File: src/rtl/lupdate.sv
`default_nettype none
// ============================================================================
// Module      : lupdate
// Description : Beacon-update receiver on the 134-bit CNC packet stream.
//               Packets are classified at their Ethernet header (word 2).
//               Beacon updates addressed to this node are consumed: their
//               beacon word (word 6) is committed to the local configuration
//               registers and beacon_update_master toggles. All other
//               traffic passes through with a fixed 4-cycle latency.
//
// Ports
//   clk, rst                 : clock, asynchronous active-high reset
//   in_lu_data_wr/_data      : input word strobe / word ([133:132] marker:
//                              01 head, 11 middle, 10 tail)
//   in_lu_data_valid(_wr)    : packet-valid and its strobe (tail word)
//   in_local_mac_id          : this node's MAC address (quasi-static)
//   out_lu_*                 : forwarded stream, 4 cycles behind the input
//   direction, token_bucket_para, direct_mac_addr, time_slot_period
//                            : committed beacon registers
//   beacon_update_master     : toggles once per committed update
//   upd_cnt / upd_err_cnt    : committed / truncated update counters (wrap)
//
// Revision    : 1.0 - initial release
// ============================================================================
module lupdate #(
    parameter logic [15:0] ETH_TYPE  = 16'h88f7,
    parameter logic [3:0]  UPD_TYPE  = 4'hd,
    parameter int          MIN_WORDS = 7
) (
    input  logic         clk,
    input  logic         rst,
    input  logic         in_lu_data_wr,
    input  logic [133:0] in_lu_data,
    input  logic         in_lu_data_valid,
    input  logic         in_lu_data_valid_wr,
    input  logic [47:0]  in_local_mac_id,
    output logic         out_lu_data_wr,
    output logic [133:0] out_lu_data,
    output logic         out_lu_data_valid,
    output logic         out_lu_data_valid_wr,
    output logic         direction,
    output logic [31:0]  token_bucket_para,
    output logic [47:0]  direct_mac_addr,
    output logic [31:0]  time_slot_period,
    output logic         beacon_update_master,
    output logic [31:0]  upd_cnt,
    output logic [31:0]  upd_err_cnt
);

    localparam logic [1:0] c_MK_HEAD = 2'b01;
    localparam logic [1:0] c_MK_TAIL = 2'b10;

    // Word counters only need to reach the beacon word; they saturate beyond.
    localparam int                 c_CNT_W      = $clog2(MIN_WORDS + 1);
    localparam logic [c_CNT_W-1:0] c_CNT_MAX    = '1;
    localparam logic [c_CNT_W-1:0] c_HDR_IDX    = c_CNT_W'(2);
    localparam logic [c_CNT_W-1:0] c_BEACON_IDX = c_CNT_W'(MIN_WORDS - 1);

    typedef enum logic [1:0] {
        S_IDLE = 2'd0,
        S_HDR  = 2'd1,
        S_FWD  = 2'd2,
        S_UPD  = 2'd3
    } state_t;

    function automatic logic f_is_upd(
        input logic [47:0] dmac,
        input logic [15:0] eth,
        input logic [3:0]  typ,
        input logic [47:0] mac
    );
        return (dmac == mac) && (eth == ETH_TYPE) && (typ == UPD_TYPE);
    endfunction

    // ------------------------------------------------------------------
    // Delay line s0 -> s1 -> s2, plus the word index of the word in s0
    // ------------------------------------------------------------------
    logic               r_s0_wr, r_s1_wr, r_s2_wr;
    logic [133:0]       r_s0_data, r_s1_data, r_s2_data;
    logic               r_s0_valid, r_s1_valid, r_s2_valid;
    logic               r_s0_vwr, r_s1_vwr, r_s2_vwr;
    logic [c_CNT_W-1:0] r_s0_idx;
    logic               r_drop_flag;

    logic w_in_head;
    logic w_in_tail;
    logic w_in_match;
    logic w_s2_head;
    logic w_s2_tail;
    logic w_cls;
    logic w_drop;

    assign w_in_head  = in_lu_data_wr && (in_lu_data[133:132] == c_MK_HEAD);
    assign w_in_tail  = in_lu_data_wr && (in_lu_data[133:132] == c_MK_TAIL);
    assign w_in_match = f_is_upd(in_lu_data[127:80], in_lu_data[31:16],
                                 in_lu_data[11:8], in_local_mac_id);

    assign w_s2_head = r_s2_wr && (r_s2_data[133:132] == c_MK_HEAD);
    assign w_s2_tail = r_s2_wr && (r_s2_data[133:132] == c_MK_TAIL);

    // Word 2 in s0 means the head of the same packet is in s2, so the
    // decision lands exactly on the first word leaving the delay line.
    assign w_cls = r_s0_wr && (r_s0_idx == c_HDR_IDX) &&
                   f_is_upd(r_s0_data[127:80], r_s0_data[31:16],
                            r_s0_data[11:8], in_local_mac_id);

    // A head reaching s2 without a fresh match ends any stale drop (e.g. an
    // update abandoned by a new head before its tail).
    assign w_drop = w_cls || (r_drop_flag && !w_s2_head);

    always_ff @(posedge clk or posedge rst) begin
        if (rst) begin
            r_s0_wr    <= 1'b0;
            r_s0_data  <= '0;
            r_s0_valid <= 1'b0;
            r_s0_vwr   <= 1'b0;
            r_s1_wr    <= 1'b0;
            r_s1_data  <= '0;
            r_s1_valid <= 1'b0;
            r_s1_vwr   <= 1'b0;
            r_s2_wr    <= 1'b0;
            r_s2_data  <= '0;
            r_s2_valid <= 1'b0;
            r_s2_vwr   <= 1'b0;
            r_s0_idx   <= '0;
        end else begin
            r_s0_wr    <= in_lu_data_wr;
            r_s0_data  <= in_lu_data;
            r_s0_valid <= in_lu_data_valid;
            r_s0_vwr   <= in_lu_data_valid_wr;
            r_s1_wr    <= r_s0_wr;
            r_s1_data  <= r_s0_data;
            r_s1_valid <= r_s0_valid;
            r_s1_vwr   <= r_s0_vwr;
            r_s2_wr    <= r_s1_wr;
            r_s2_data  <= r_s1_data;
            r_s2_valid <= r_s1_valid;
            r_s2_vwr   <= r_s1_vwr;
            if (in_lu_data_wr) begin
                if (w_in_head) begin
                    r_s0_idx <= '0;
                end else if (r_s0_idx != c_CNT_MAX) begin
                    r_s0_idx <= r_s0_idx + 1'b1;
                end
            end
        end
    end

    // Output register and drop flag
    always_ff @(posedge clk or posedge rst) begin
        if (rst) begin
            out_lu_data_wr       <= 1'b0;
            out_lu_data          <= '0;
            out_lu_data_valid    <= 1'b0;
            out_lu_data_valid_wr <= 1'b0;
            r_drop_flag          <= 1'b0;
        end else begin
            if (w_drop) begin
                out_lu_data_wr       <= 1'b0;
                out_lu_data          <= '0;
                out_lu_data_valid    <= 1'b0;
                out_lu_data_valid_wr <= 1'b0;
            end else begin
                out_lu_data_wr       <= r_s2_wr;
                out_lu_data          <= r_s2_data;
                out_lu_data_valid    <= r_s2_valid;
                out_lu_data_valid_wr <= r_s2_vwr;
            end
            r_drop_flag <= w_drop && !w_s2_tail;
        end
    end

    // ------------------------------------------------------------------
    // Receive FSM (input side): latches the beacon word and commits
    // ------------------------------------------------------------------
    state_t             r_state;
    logic [c_CNT_W-1:0] r_word_cnt;
    logic               r_shadow_ok;
    logic [47:0]        r_sh_mac;
    logic               r_sh_dir;
    logic [31:0]        r_sh_tb;
    logic [31:0]        r_sh_ts;

    logic        w_at_beacon;
    logic [47:0] w_bcn_mac;
    logic        w_bcn_dir;
    logic [31:0] w_bcn_tb;
    logic [31:0] w_bcn_ts;

    // A tail that is itself the beacon word commits straight from the input.
    assign w_at_beacon = (r_word_cnt == c_BEACON_IDX);
    assign w_bcn_mac   = w_at_beacon ? in_lu_data[127:80] : r_sh_mac;
    assign w_bcn_dir   = w_at_beacon ? in_lu_data[79]     : r_sh_dir;
    assign w_bcn_tb    = w_at_beacon ? in_lu_data[63:32]  : r_sh_tb;
    assign w_bcn_ts    = w_at_beacon ? in_lu_data[31:0]   : r_sh_ts;

    always_ff @(posedge clk or posedge rst) begin
        if (rst) begin
            r_state              <= S_IDLE;
            r_word_cnt           <= '0;
            r_shadow_ok          <= 1'b0;
            r_sh_mac             <= '0;
            r_sh_dir             <= 1'b0;
            r_sh_tb              <= '0;
            r_sh_ts              <= '0;
            direction            <= 1'b0;
            token_bucket_para    <= '0;
            direct_mac_addr      <= '0;
            time_slot_period     <= '0;
            beacon_update_master <= 1'b0;
            upd_cnt              <= '0;
            upd_err_cnt          <= '0;
        end else if (in_lu_data_wr) begin
            if (w_in_head) begin
                // Any head restarts; an unfinished update is silently dropped.
                r_state     <= S_HDR;
                r_word_cnt  <= c_CNT_W'(1);
                r_shadow_ok <= 1'b0;
            end else begin
                case (r_state)
                    S_HDR: begin
                        if (r_word_cnt == c_HDR_IDX) begin
                            if (w_in_match) begin
                                if (w_in_tail) begin
                                    // Matched header with nothing after it.
                                    upd_err_cnt <= upd_err_cnt + 32'd1;
                                    r_state     <= S_IDLE;
                                end else begin
                                    r_state    <= S_UPD;
                                    r_word_cnt <= r_word_cnt + 1'b1;
                                end
                            end else begin
                                r_state <= w_in_tail ? S_IDLE : S_FWD;
                            end
                        end else if (w_in_tail) begin
                            r_state <= S_IDLE;
                        end else begin
                            r_word_cnt <= r_word_cnt + 1'b1;
                        end
                    end
                    S_FWD: begin
                        if (w_in_tail) begin
                            r_state <= S_IDLE;
                        end
                    end
                    S_UPD: begin
                        if (w_at_beacon) begin
                            r_sh_mac    <= in_lu_data[127:80];
                            r_sh_dir    <= in_lu_data[79];
                            r_sh_tb     <= in_lu_data[63:32];
                            r_sh_ts     <= in_lu_data[31:0];
                            r_shadow_ok <= 1'b1;
                        end
                        if (r_word_cnt != c_CNT_MAX) begin
                            r_word_cnt <= r_word_cnt + 1'b1;
                        end
                        if (w_in_tail) begin
                            if (r_shadow_ok || w_at_beacon) begin
                                direct_mac_addr      <= w_bcn_mac;
                                direction            <= w_bcn_dir;
                                token_bucket_para    <= w_bcn_tb;
                                time_slot_period     <= w_bcn_ts;
                                beacon_update_master <= ~beacon_update_master;
                                upd_cnt              <= upd_cnt + 32'd1;
                            end else begin
                                upd_err_cnt <= upd_err_cnt + 32'd1;
                            end
                            r_state <= S_IDLE;
                        end
                    end
                    default: r_state <= S_IDLE;
                endcase
            end
        end
    end

endmodule
`default_nettype wire

File: config.mk
export PLATFORM = ihp-sg13g2
export DESIGN_NAME = lupdate
export DESIGN_NICKNAME = d
export VERILOG_FILES = /design/src/rtl/lupdate.sv
export SDC_FILE = /design/constraint.sdc
export NUM_CORES = 1
export LEC_CHECK = 0
export BUFFER_PORTS_ARGS = -buffer_cell sg13g2_buf_2
export CORE_MARGIN = 17
export CORE_UTILIZATION = 42
export CTS_CLUSTER_DIAMETER = 50
export DETAILED_ROUTE_END_ITERATION = 10
export PLACE_DENSITY = 0.63
export SYNTH_ARGS = -nofsm -noshare
export SYNTH_HDL_FRONTEND = slang
export SYNTH_SLANG_ARGS = --single-unit
File: constraint.sdc
create_clock -name clk -period 18.2 [get_ports clk]
set_input_delay 1.82 -clock clk [delete_from_list [all_inputs] [get_ports clk]]
set_output_delay 1.82 -clock clk [all_outputs]
set_load 0.02 [all_outputs]
==> metrics.md, run 1 <==
| Metric | Value |
|---|---|
| Status | finished, violations left |
| Violated checks | max-fanout violations |
| Initial core utilization | 42.5% |
| Pre-CTS setup slack | 13.92 ns |
| Sequential area share after synthesis | 77.0% |
| Switch share | between 10% and 20% |
| CTS sink count | between 800 and 900 |
| Die Area | about 0.15 mm² |
| Ranking of synthesized cells by area | dfrbpq_1 (77%), mux2_1 (11%), xor2_1 (2.5%) |
| Placed insts | ~2400 |
| Register bit total from synthesis | ~850 |
| P per Cell Area | about 77 mW/mm² |
| Fmax | about 260 MHz |
| Number of remaining DRC errors | 0 |
| Max-fanout violation count | 1 |
| Die width | approximately 400 µm |
| Fillers | between 6000 and 7000 |
| Kind of critical path | in -> reg |
| DRT Metal2 WL | about 58 mm |
| Largest net degree at the start of global routing | 17 |
| Clock Skews | between 0.009 and 0.01 ns |
| CP required | 18.47 ns |
| Grt Metal3 use | between 10% and 20% |
| WL final | between 100 and 150 mm |
| N_diodes | 0 |
| Final Core Density | around 54% |
| Max-slew violation count | 0 |
| Post-Layout Cell Count | ~2700 |
| Worst flop-to-flop path endpoint | r_sh_mac[28]$_DFFE_PP0P_ |
| Vias per cell | roughly 6.1 |
| Net Count, Synth | just under 2000 |
| Total gr overflow | 0 |
| Max-Cap Viols | 0 |
| Post-synth top area cell | dfrbpq_1 |
| Grt Metal2 use | 21.9% |
| Antenna-violating nets left | 0 |
| H-tree levels | 5 |
| Hold-fix buffers, CTS | 0 |
| CP most frequent cell | nor4_1 |
| Fraction of layout cells with a size suffix above 1 | between 20% and 30% |
| Critical Path Max Stage Delay | roughly 0.6 ns |
| CP delay by family, top | simple AND/OR/NAND/NOR gates |
| Final period util | about a fifth |
| Post-Syn Area per Cell | a little over 30 µm² |
| Worst-path clk slew | 0.02 ns |
| Clk buf depth | 4 |
| Min-Delay Path Class | reg -> reg |
| Metal3 wire length | between 40 and 50 mm |
| Synth warnings | 1 |
| Area Overhead vs Synth | 26.4% |
| DRT iter0 DRCs | 910 |
| Pre-antenna DRT Iters | 4 |
| CP max-delay cell | nor4_1 |
| Metal4 Track Usage GR | less than 1% |
| # Taps | 0 |
| Hold Startpoint | r_s1_data[64]$_DFF_PP0_ |
| Core Region | between 0.1 and 0.15 mm² |
| Clock root buffer | buf_16 |
| Fin area | about 0.068 mm² |
| Skew-Pair Late Insertion Delay | roughly 0.4 ns |
| Unrepaired setup endpoints after global routing | false |
| Cell variety after synth | 31 |
| CP startpoint kind | input pin |
| Final TNS setup | 0 ns |
| Max VDD drop | about 840 µV |
| Placed Area | 0.0596 mm² |
| Synth top area share | 77.0% |
| CP Cell Sequence | buf_2 -> xor2_1 -> nor4_1 -> nand4_1 -> nor4_1 -> o21ai_1 -> buf_1 -> nor4_1 -> nand4_1 -> xnor2_1 |
| R2R depth | 6 |
| End of the worst hold path | r_s2_data[64]$_DFF_PP0_ |
| Cts repair resizes | 0 |
| Placement Rows | 94 |
| CTS tree | done |
| Slew @ Worst Pin | between 0.9 and 1 ns |
| Vias in the first global route | about 18000 |
| Worst EP arrival | roughly 4 ns |
| FF-to-FF setup slack | around 16 ns |
| P_leak | around 4300 nW |
| Busiest grt layer | Metal2 |
| Flop pwr share | a little over half |
| Via count | around 16000 |
| Sw Pwr | roughly 0.85 mW |
| Final worst setup slack | between 10 and 15 ns |
| Gate Count Post-Synth | 1787 |
| WHS Path Cells | 0 |
| Postcts setup bufs | 0 |
| Multi-input gate area | 0.0117 mm² |
| Minimum clock period after layout | approximately 3.8 ns |
| Mapped Area | 0.0540 mm² |
| Register area | between 0.04 and 0.05 mm² |
| Final setup vio count | 0 |
| RR Startpoint | r_word_cnt[0]$_DFFE_PP0P_ |
| Die height | 393 µm |
| Port buffer count | ~500 |
| Boundary Pins | 502 |
| Initial antenna violation count | 0 |
| Routed length per placed instance | between 30 and 40 µm |
| First-pass GRT wire length | about 150 mm |
| DPL Wire Length | 81.6 mm |
| Commonest non-fill, non-tap cell in the layout | dfrbpq_1 |
| Hold Vio Cnt, Final | 0 |
| Power Internal | between 4 and 5 mW |
| Clock group share of total power | 40.6% |
| Crit Path Max Fanout | 7 |
| GRT Util Overall | between 8 and 9% |
| Metal4 wire len | ~940 µm |
| Number of CTS-inserted buffers | around 170 |
| Worst slew margin | 63.3% |
| Buffers & Inverters on Critical Path | 2 |
| Crit end category | register |
| Placer Congestion | ~0.54 |
| Commonest non-fill, non-tap cells in the layout | dfrbpq_1 (849), buf_2 (501), mux2_1 (338) |
| Comb power frac | between 6 and 7% |
| Nets | roughly 2800 |
[kinds of logic after synthesis]
kind of cell | count (synthesis) | share of synthesized area, %
AO/OA/AOI/OAI | 24 | 0.436
XOR/XNOR | 159 | 4.27
buffers and inverters | 97 | 1.34
AND/OR/NAND/NOR | 320 | 5.61
multiplexers | 338 | 11.4
flip-flops | 849 | 77.0
[worst max-delay path by stage]
stage	from	cells after the start	endpoint
after global placement	in_lu_data_wr	8	r_sh_tb[4]$_DFFE_PP0P_
after CTS	in_lu_data_wr	7	r_sh_mac[29]$_DFFE_PP0P_
after global routing	in_lu_data[106]	10	upd_err_cnt[31]$_DFFE_PP0P_
after floorplan	rst	1	beacon_update_master$_DFFE_PP0P_
final	in_lu_data[106]	10	upd_err_cnt[31]$_DFFE_PP0P_
after detailed placement	in_lu_data_wr	8	r_sh_tb[3]$_DFFE_PP0P_
[metrics by stage]
step,power (mW),hold slack (ns)
after floorplan,3.13,0.184
after global placement,3.11,0.184
after detailed placement,3.12,0.184
after CTS,5.25,0.164
after global routing,5.36,0.177
final,5.23,0.186
[metal layers]
layer   vias to the layer above  share of wire [%]
Metal1                     8489                  -
Metal2                     7614                 56
Metal3                      127                 43
Metal4                        0               0.90
Metal5                        -                  0
[power groups by stage]
stage / combinational, mW / sequential (mW) / clock (mW)
global route: 0.379 / 2.77 / 2.21
detailed placement: 0.352 / 2.77 / 0
floorplan: 0.212 / 2.92 / 0
global placement: 0.345 / 2.77 / 0
CTS: 0.354 / 2.76 / 2.13
finish: 0.350 / 2.76 / 2.12
[layout make-up]
cell class / count / area share [%]
Inverter: 28 / 0.223
Multi-Input combinational cell: 841 / 17.1
Sequential cell: 849 / 60.9
Timing Repair Buffer: 721 / 9.00
Clock buffer: 191 / 12.4
Clock inverter: 33 / 0.351
[sequential cells by signal, summed over array words and instances (netlist names), 32 cells and up]
name and count:
out_lu_data 134, r_s0_data 134, r_s1_data 134, r_s2_data 134, direct_mac_addr 48, r_sh_mac 48, r_sh_tb 32, r_sh_ts 32
time_slot_period 32, token_bucket_para 32, upd_cnt 32, upd_err_cnt 32
[Yosys cell counts]
master,count
nand3_1,26
xor2_1,93
and3_1,5
dfrbpq_1,849
nand2b_2,1
a221oi_1,1
nand2b_1,10
a21oi_1,8
buf_2,5
inv_1,28
buf_4,4
nor2_2,1
xnor2_1,66
nand3b_1,2
nor3_1,6
and2_1,141
nand4_1,33
o21ai_1,8
nor2_1,21
buf_8,2
buf_1,58
and4_2,1
a22oi_1,7
nand2_1,31
nor4_1,31
nor3_2,1
or2_1,1
and4_1,6
mux2_1,338
nor4_2,2
nor2b_1,1
Power figures use the tool's default switching activity.
==> run 2: changes to the inputs <==
PLACE_DENSITY = 0.65   (was 0.63)
clock period = 3.5 ns   (was 18.2 ns; I/O delays follow)
==> run 2 against run 1 <==
  * Largest power group unchanged
  * Critical path depth rose by 1
  * Sequential power rose to 5.2 times the previous value
  * Largest cell class unchanged
  * Via count grew 4.4%
  * Critical path type unchanged
  * The run still ends with max-fanout violations unresolved
  * Worst hold slack got worse by 0.12 ns
  * Critical endpoint is now upd_err_cnt[30]$_DFFE_PP0P_
  * Clock skew is 0.0017 ns lower
  * Routed wire length grew 3.1%
  * Flip-flop and latch count did not move
  * Sequential share of layout area down 1.5 points
  * Global-route usage grew 0.21 points
==> metrics.md, run 2 (synthesis results as in run 1) <==
| Metric | Value |
|---|---|
| Largest net degree at the start of global routing | 17 (unchanged) |
| N_diodes | 0 (unchanged) |
| Routed length per placed instance | 38.7 µm (-1.2%) |
| Vias per cell | 6.10 (about the same) |
| Crit Path Max Fanout | 8 (+1) |
| Max-fanout violation count | 1 (unchanged) |
| H-tree levels | 5 (unchanged) |
| Number of CTS-inserted buffers | 169 (-1.2%) |
| Comb power frac | 7.1% (+0.4 points) |
| Kind of critical path | in -> reg |
| CP startpoint kind | input pin |
| P_leak | 4240 nW (-1.7%) |
| Post-Layout Cell Count | 2778 (+4.3%) |
| Placement Rows | 94 (unchanged) |
| Core Region | 0.127 mm² (unchanged) |
| Grt Metal3 use | 13.5% (-0.12 points) |
| Area Overhead vs Synth | 29.6% |
| Initial antenna violation count | 0 (unchanged) |
| Die Area | 0.154 mm² (unchanged) |
| Clock group share of total power | 40.1% (-0.5 points) |
| Hold-fix buffers, CTS | 62 (+62) |
| First-pass GRT wire length | 155 mm (+2.5%) |
| Worst-path clk slew | 0.02 ns (about the same) |
| Number of remaining DRC errors | 0 (unchanged) |
| Clock root buffer | buf_16 |
| Fmax | 344 MHz |
| DRT iter0 DRCs | 828 (-9.0%) |
| Port buffer count | 501 (unchanged) |
| Busiest grt layer | Metal2 |
| Critical Path End | upd_err_cnt[30]$_DFFE_PP0P_ |
| Slew @ Worst Pin | 0.614 ns (-0.306 ns) |
| Sw Pwr | 4.43 mW (+420%) |
| FF-to-FF setup slack | 1.12 ns (-14.49 ns) |
| Final TNS setup | 0 ns (unchanged) |
| Minimum clock period after layout | 2.91 ns |
| Die height | 393 µm (unchanged) |
| Initial core utilization | 42.5% (unchanged) |
| Hold Vio Cnt, Final | 0 (unchanged) |
| Boundary Pins | 502 (unchanged) |
| WL final | 107 mm (+3.1%) |
| Worst Setup SP | in_lu_data[116] |
| Violated checks | max-fanout violations |
| Antenna-violating nets left | 0 (unchanged) |
| Minimum hold slack | 0.0688 ns (-0.118 ns) |
| CTS sink count | 849 (unchanged) |
| Max VDD drop | 6500 µV (+670%) |
| Unrepaired setup endpoints after global routing | false |
| Switch share | 16.3% (+0.13 points) |
| # Taps | 0 (unchanged) |
| Flop pwr share | 52.8% (about the same) |
| Min-Delay Path Class | in -> reg |
| Worst EP arrival | 3.18 ns (-0.90 ns) |
| CTS tree | done |
| Crit end category | register |
| Max-slew violation count | 0 (unchanged) |
| P per Cell Area | 388 mW/mm² (+410%) |
| Skew-Pair Late Insertion Delay | 0.40 ns (about the same) |
| Die width | 393 µm (unchanged) |
| Placed insts | 2449 (+0.41%) |
| Clk buf depth | 4 (unchanged) |
| Pre-antenna DRT Iters | 4 (unchanged) |
| Status | finished, violations left |
| Grt Metal2 use | 22.8% (+0.95 points) |
| Worst slew margin | 75.5% (+12 points) |
| Final period util | 83.1% |
| RR Startpoint | r_word_cnt[0]$_DFFE_PP0P_ |
| Commonest non-fill, non-tap cell in the layout | dfrbpq_1 |
| Total gr overflow | 0 (unchanged) |
| Metal4 Track Usage GR | 0.150% (+0.12 points) |
| Nets | 2912 (+4.0%) |
| Final setup vio count | 0 (unchanged) |
| DPL Wire Length | 83.8 mm (+2.7%) |
| Clock Skews | 0.00799 ns (-0.00171 ns) |
| GRT Util Overall | 8.90% (+0.21 points) |
| Via count | 16900 (+4.4%) |
| Max-Cap Viols | 0 (unchanged) |
| Commonest non-fill, non-tap cells in the layout | dfrbpq_1 (849), buf_2 (514), mux2_1 (338) |
| Fraction of layout cells with a size suffix above 1 | 26.2% (-0.72 points) |
| Power Internal | 22.7 mW (+420%) |
| Cts repair resizes | 0 (unchanged) |
| Hold Startpoint | in_lu_data[10] |
| CP required | 3.77 ns (-14.70 ns) |
| Vias in the first global route | 18400 (+2.0%) |
| Postcts setup bufs | 0 (unchanged) |
| Placer Congestion | 0.549 (+0.68%) |
| Worst flop-to-flop path endpoint | upd_cnt[31]$_DFFE_PP0P_ |
| R2R depth | 9 (+3) |
==> run 2: power by group through the flow <==
stage          clock [mW]  sequential (mW)  combinational, mW
6_report             10.9             14.3               1.93
2_1_floorplan           0             14.5               1.10
3_5_place_dp            0             14.4               1.85
5_1_grt              11.3             14.4               2.09
3_3_place_gp            0             14.4               1.82
4_1_cts              11.0             14.3               1.91
==> run 2: worst min-delay path by stage <==
stage,end,cells after the start,slack [ns]
2_1_floorplan,r_s1_data[0]$_DFF_PP0_,0,0.18
3_3_place_gp,r_s2_data[42]$_DFF_PP0_,0,0.18
3_5_place_dp,r_s1_data[12]$_DFF_PP0_,0,0.18
4_1_cts,r_s0_data[42]$_DFF_PP0_,1,0.0002
5_1_grt,r_s0_data[127]$_DFF_PP0_,1,0.0001
6_report,r_s0_data[10]$_DFF_PP0_,1,0.07
==> run 2: per-layer routing <==
layer | vias up | part of all wire (%) | wire length (µm)
Metal5 | - | 0 | 0
Metal4 | 0 | 1.6 | 1770
Metal3 | 251 | 42 | 45200
Metal2 | 7967 | 56 | 60500
Metal1 | 8720 | - | -
==> run 2: layout make-up <==
class / instances / area [µm²]
flip-flops and latches: 849 / 41600
fillers: 6133 / 57200
clock inverters: 38 / 274
repair buffers: 836 / 7950
multi-input cells: 841 / 11700
inverters: 28 / 165
clock buffers: 186 / 8330
==> run 2: through the flow <==
| step | area, µm² | setup slack [ns] | total power [mW] | utilization (%) |
|---|---|---|---|---|
| 5_1_grt | 70000 | 0.329 | 27.8 | 55.0 |
| 6_report | 70000 | 0.591 | 27.2 | 55.0 |
| 3_3_place_gp | 59700 | 0.408 | 16.2 | 46.9 |
| 4_1_cts | 69300 | 0.529 | 27.2 | 54.5 |
| 3_5_place_dp | 59700 | 0.393 | 16.3 | 46.9 |
| 2_1_floorplan | 54000 | 1.11 | 15.6 | - |
==> run 2: critical path: stages <==
cell and delay, ns:
dlygate4sd3_1 0.40, buf_2 0.11, xor2_1 0.11, nor4_1 0.37, nand4_1 0.38, nor4_1 0.34
o21ai_1 0.28, buf_1 0.21, nor4_2 0.31, nand4_1 0.21, xnor2_1 0.13
==> run 3: changes to the inputs <==
clock period = 2.55 ns   (was 3.5 ns; I/O delays follow)
==> run 3 against run 2 <==
  * The flow still finishes with violations (max-fanout violations)
  * Design area up 1.4%
  * Power up 38%
  * Register-to-register slack worse by 0.70 ns
  * Clock power up 39%
  * Utilization up 0.76 points
  * Worst hold slack better by 0.075 ns
  * Combinational power up 39%
  * Sequential power up 38%
  * Routed wire length up 0.71%
  * Clock skew up 0.0015 ns
  * Critical endpoint is now upd_err_cnt[12]$_DFFE_PP0P_
  * Largest power group unchanged
==> metrics.md, run 3 (synthesis results as in run 1) <==
| Metric | Value |
|---|---|
| Grt Metal3 use | 13.8% (+0.28 points) |
| Skew-Pair Late Insertion Delay | 0.40 ns (about the same) |
| Worst slew margin | 85.0% (+9.5 points) |
| Max VDD drop | 8530 µV (+31%) |
| P_leak | 4200 nW (-0.90%) |
| Min-Delay Path Class | in -> reg |
| Number of CTS-inserted buffers | 170 (+0.59%) |
| Worst Setup SP | in_lu_data[94] |
| Pre-antenna DRT Iters | 4 (unchanged) |
| Flop pwr share | 52.3% (-0.5 points) |
| Final setup vio count | 0 (unchanged) |
| Vias per cell | 6.08 (-0.21%) |
| Clock group share of total power | 40.5% (+0.4 points) |
| Sw Pwr | 6.11 mW (+38%) |
| Crit Path Max Fanout | 8 (unchanged) |
| Violated checks | max-fanout violations |
| Worst-path clk slew | 0.02 ns (about the same) |
| Largest net degree at the start of global routing | 17 (unchanged) |
| Fillers | 6096 (-0.60%) |
| Die width | 393 µm (unchanged) |
| CP required | 2.82 ns (-0.95 ns) |
| Routed length per placed instance | 38.1 µm (-1.5%) |
| Worst flop-to-flop path endpoint | upd_cnt[31]$_DFFE_PP0P_ |
| Nets | 2974 (+2.1%) |
| CTS sink count | 849 (unchanged) |
| Power Internal | 31.5 mW (+38%) |
| Fraction of layout cells with a size suffix above 1 | 25.9% (-0.28 points) |
| Comb power frac | 7.1% (about the same) |
| Max-Cap Viols | 0 (unchanged) |
| Clk buf depth | 4 (unchanged) |
| Initial antenna violation count | 0 (unchanged) |
| Unrepaired setup endpoints after global routing | false |
| Placement Rows | 94 (unchanged) |
| Grt Metal2 use | 22.8% (about the same) |
| Final Core Density | 55.8% (+0.76 points) |
| Vias in the first global route | 18600 (+1.1%) |
| Fmax | about 420 MHz |
| H-tree levels | 5 (unchanged) |
| Crit end category | register |
| Critical Path End | upd_err_cnt[12]$_DFFE_PP0P_ |
| P per Cell Area | 529 mW/mm² (+36%) |
| Switch share | 16.3% (-0.040 points) |
| GRT Util Overall | 8.98% (+0.076 points) |
| Kind of critical path | in -> reg |
| Hold Vio Cnt, Final | 0 (unchanged) |
| Max-fanout violation count | 1 (unchanged) |
| Placer Congestion | 0.548 (about the same) |
| DPL Wire Length | 83.4 mm (-0.44%) |
| First-pass GRT wire length | 157 mm (+1.2%) |
| Die Area | 0.154 mm² (unchanged) |
| Clock Skews | 0.00950 ns (+0.00150 ns) |
| Initial core utilization | 42.5% (unchanged) |
| Port buffer count | 501 (unchanged) |
| RR Startpoint | upd_cnt[2]$_DFFE_PP0P_ |
| Via count | 17300 (+2.0%) |
| FF-to-FF setup slack | 0.42 ns (-0.70 ns) |
| WL final | 108 mm (+0.71%) |
| Core Region | 0.127 mm² (unchanged) |
| CP startpoint kind | input pin |
| DRT iter0 DRCs | 997 (+20%) |
| Metal4 Track Usage GR | 0.136% (-0.014 points) |
| Area Overhead vs Synth | 31.4% |
| Antenna-violating nets left | 0 (unchanged) |
| # Taps | 0 (unchanged) |
| Worst EP arrival | 2.68 ns (-0.50 ns) |
| N_diodes | 0 (unchanged) |
| Commonest non-fill, non-tap cells in the layout | dfrbpq_1 (849), buf_2 (516), mux2_1 (338) |
| Status | finished, violations left |
| Final TNS setup | 0 ns (unchanged) |
| Busiest grt layer | Metal2 |
| Boundary Pins | 502 (unchanged) |
| Total gr overflow | 0 (unchanged) |
| Max-slew violation count | 0 (unchanged) |
| R2R depth | 8 (-1) |
| Final period util | between 90% and 100% |
| Number of remaining DRC errors | 0 (unchanged) |
| Commonest non-fill, non-tap cell in the layout | dfrbpq_1 |
| Die height | 393 µm (unchanged) |
| CTS tree | done |
| Clock root buffer | buf_16 |
| Minimum clock period after layout | 2.41 ns |
| Slew @ Worst Pin | 0.376 ns (-0.238 ns) |
==> run 3: changes by cell type in the layout (fill, tap and decap cells not counted), sizes merged <==
cell         previous run  this run
buf                   917       952
inv                    66        61
dlygate4sd3           105       136
==> run 3: worst min-delay path by stage <==
stage / start / end / depth (start not counted)
global placement: r_s0_data[35]$_DFF_PP0_ / r_s1_data[35]$_DFF_PP0_ / 0
CTS: in_lu_data_wr / r_s0_wr$_DFF_PP0_ / 2
global route: in_lu_data_wr / r_state[0]$_DFFE_PP0P_ / 3
detailed placement: r_s0_data[32]$_DFF_PP0_ / r_s1_data[32]$_DFF_PP0_ / 0
floorplan: r_s0_data[0]$_DFF_PP0_ / r_s1_data[0]$_DFF_PP0_ / 0
finish: in_lu_data_wr / r_state[0]$_DFFE_PP0P_ / 3
==> run 3: power groups by stage <==
stage                     sequential [mW]  clock [mW]  combinational, mW
after floorplan                      19.9           0               1.51
after global placement               19.7           0               2.50
after detailed placement             19.8           0               2.55
final                                19.7        15.2               2.68
after CTS                            19.7        15.3               2.70
after global routing                 19.7        15.9               2.88
==> run 3: routing by layer <==
metal	up-vias	wire, µm
Metal5	-	0
Metal4	0	1490
Metal3	217	46100
Metal2	8214	60600
Metal1	8842	-
==> run 3: cell type report <==
| cell class | instances | area (µm²) | share of cell area [%] |
|---|---|---|---|
| Sequential cell | 849 | 41600 | 58.6 |
| Clock inverter | 33 | 221 | 0.312 |
| Timing Repair Buffer | 897 | 8730 | 12.3 |
| Inverter | 28 | 165 | 0.233 |
| Multi-Input combinational cell | 841 | 11700 | 16.5 |
| Clock buffer | 191 | 8530 | 12.0 |
==> run 3: repair_timing <==
item	4_1_cts	5_1_grt
hold buffers	136	0
endpoints found under the hold margin	138	0
gates resized for setup	0	3
endpoints found under the setup margin	0	20
setup buffers	0	1
==> run 3: worst max-delay path, cell delays in order <==
cell	delay (ns)
dlygate4sd3_1	0.37
buf_2	0.10
xor2_1	0.10
nor4_1	0.20
buf_1	0.13
nand4_1	0.23
nor4_1	0.29
o21ai_1	0.21
buf_2	0.18
nor3_2	0.15
buf_4	0.16
nand4_1	0.16
xnor2_1	0.13
==> run 3: metrics by stage <==
step	std cells	power, mW	instance area (µm²)	setup WS [ns]	hold WS (ns)
4_1_cts	2838	37.7	70900	0.00773	0.0935
3_5_place_dp	2478	22.3	60000	-0.0463	0.184
3_3_place_gp	2478	22.2	60000	-0.00670	0.184
5_1_grt	2839	38.5	71000	0.00265	0.0732
6_report	2839	37.6	71000	0.141	0.143
2_1_floorplan	1787	21.4	54000	0.255	0.184
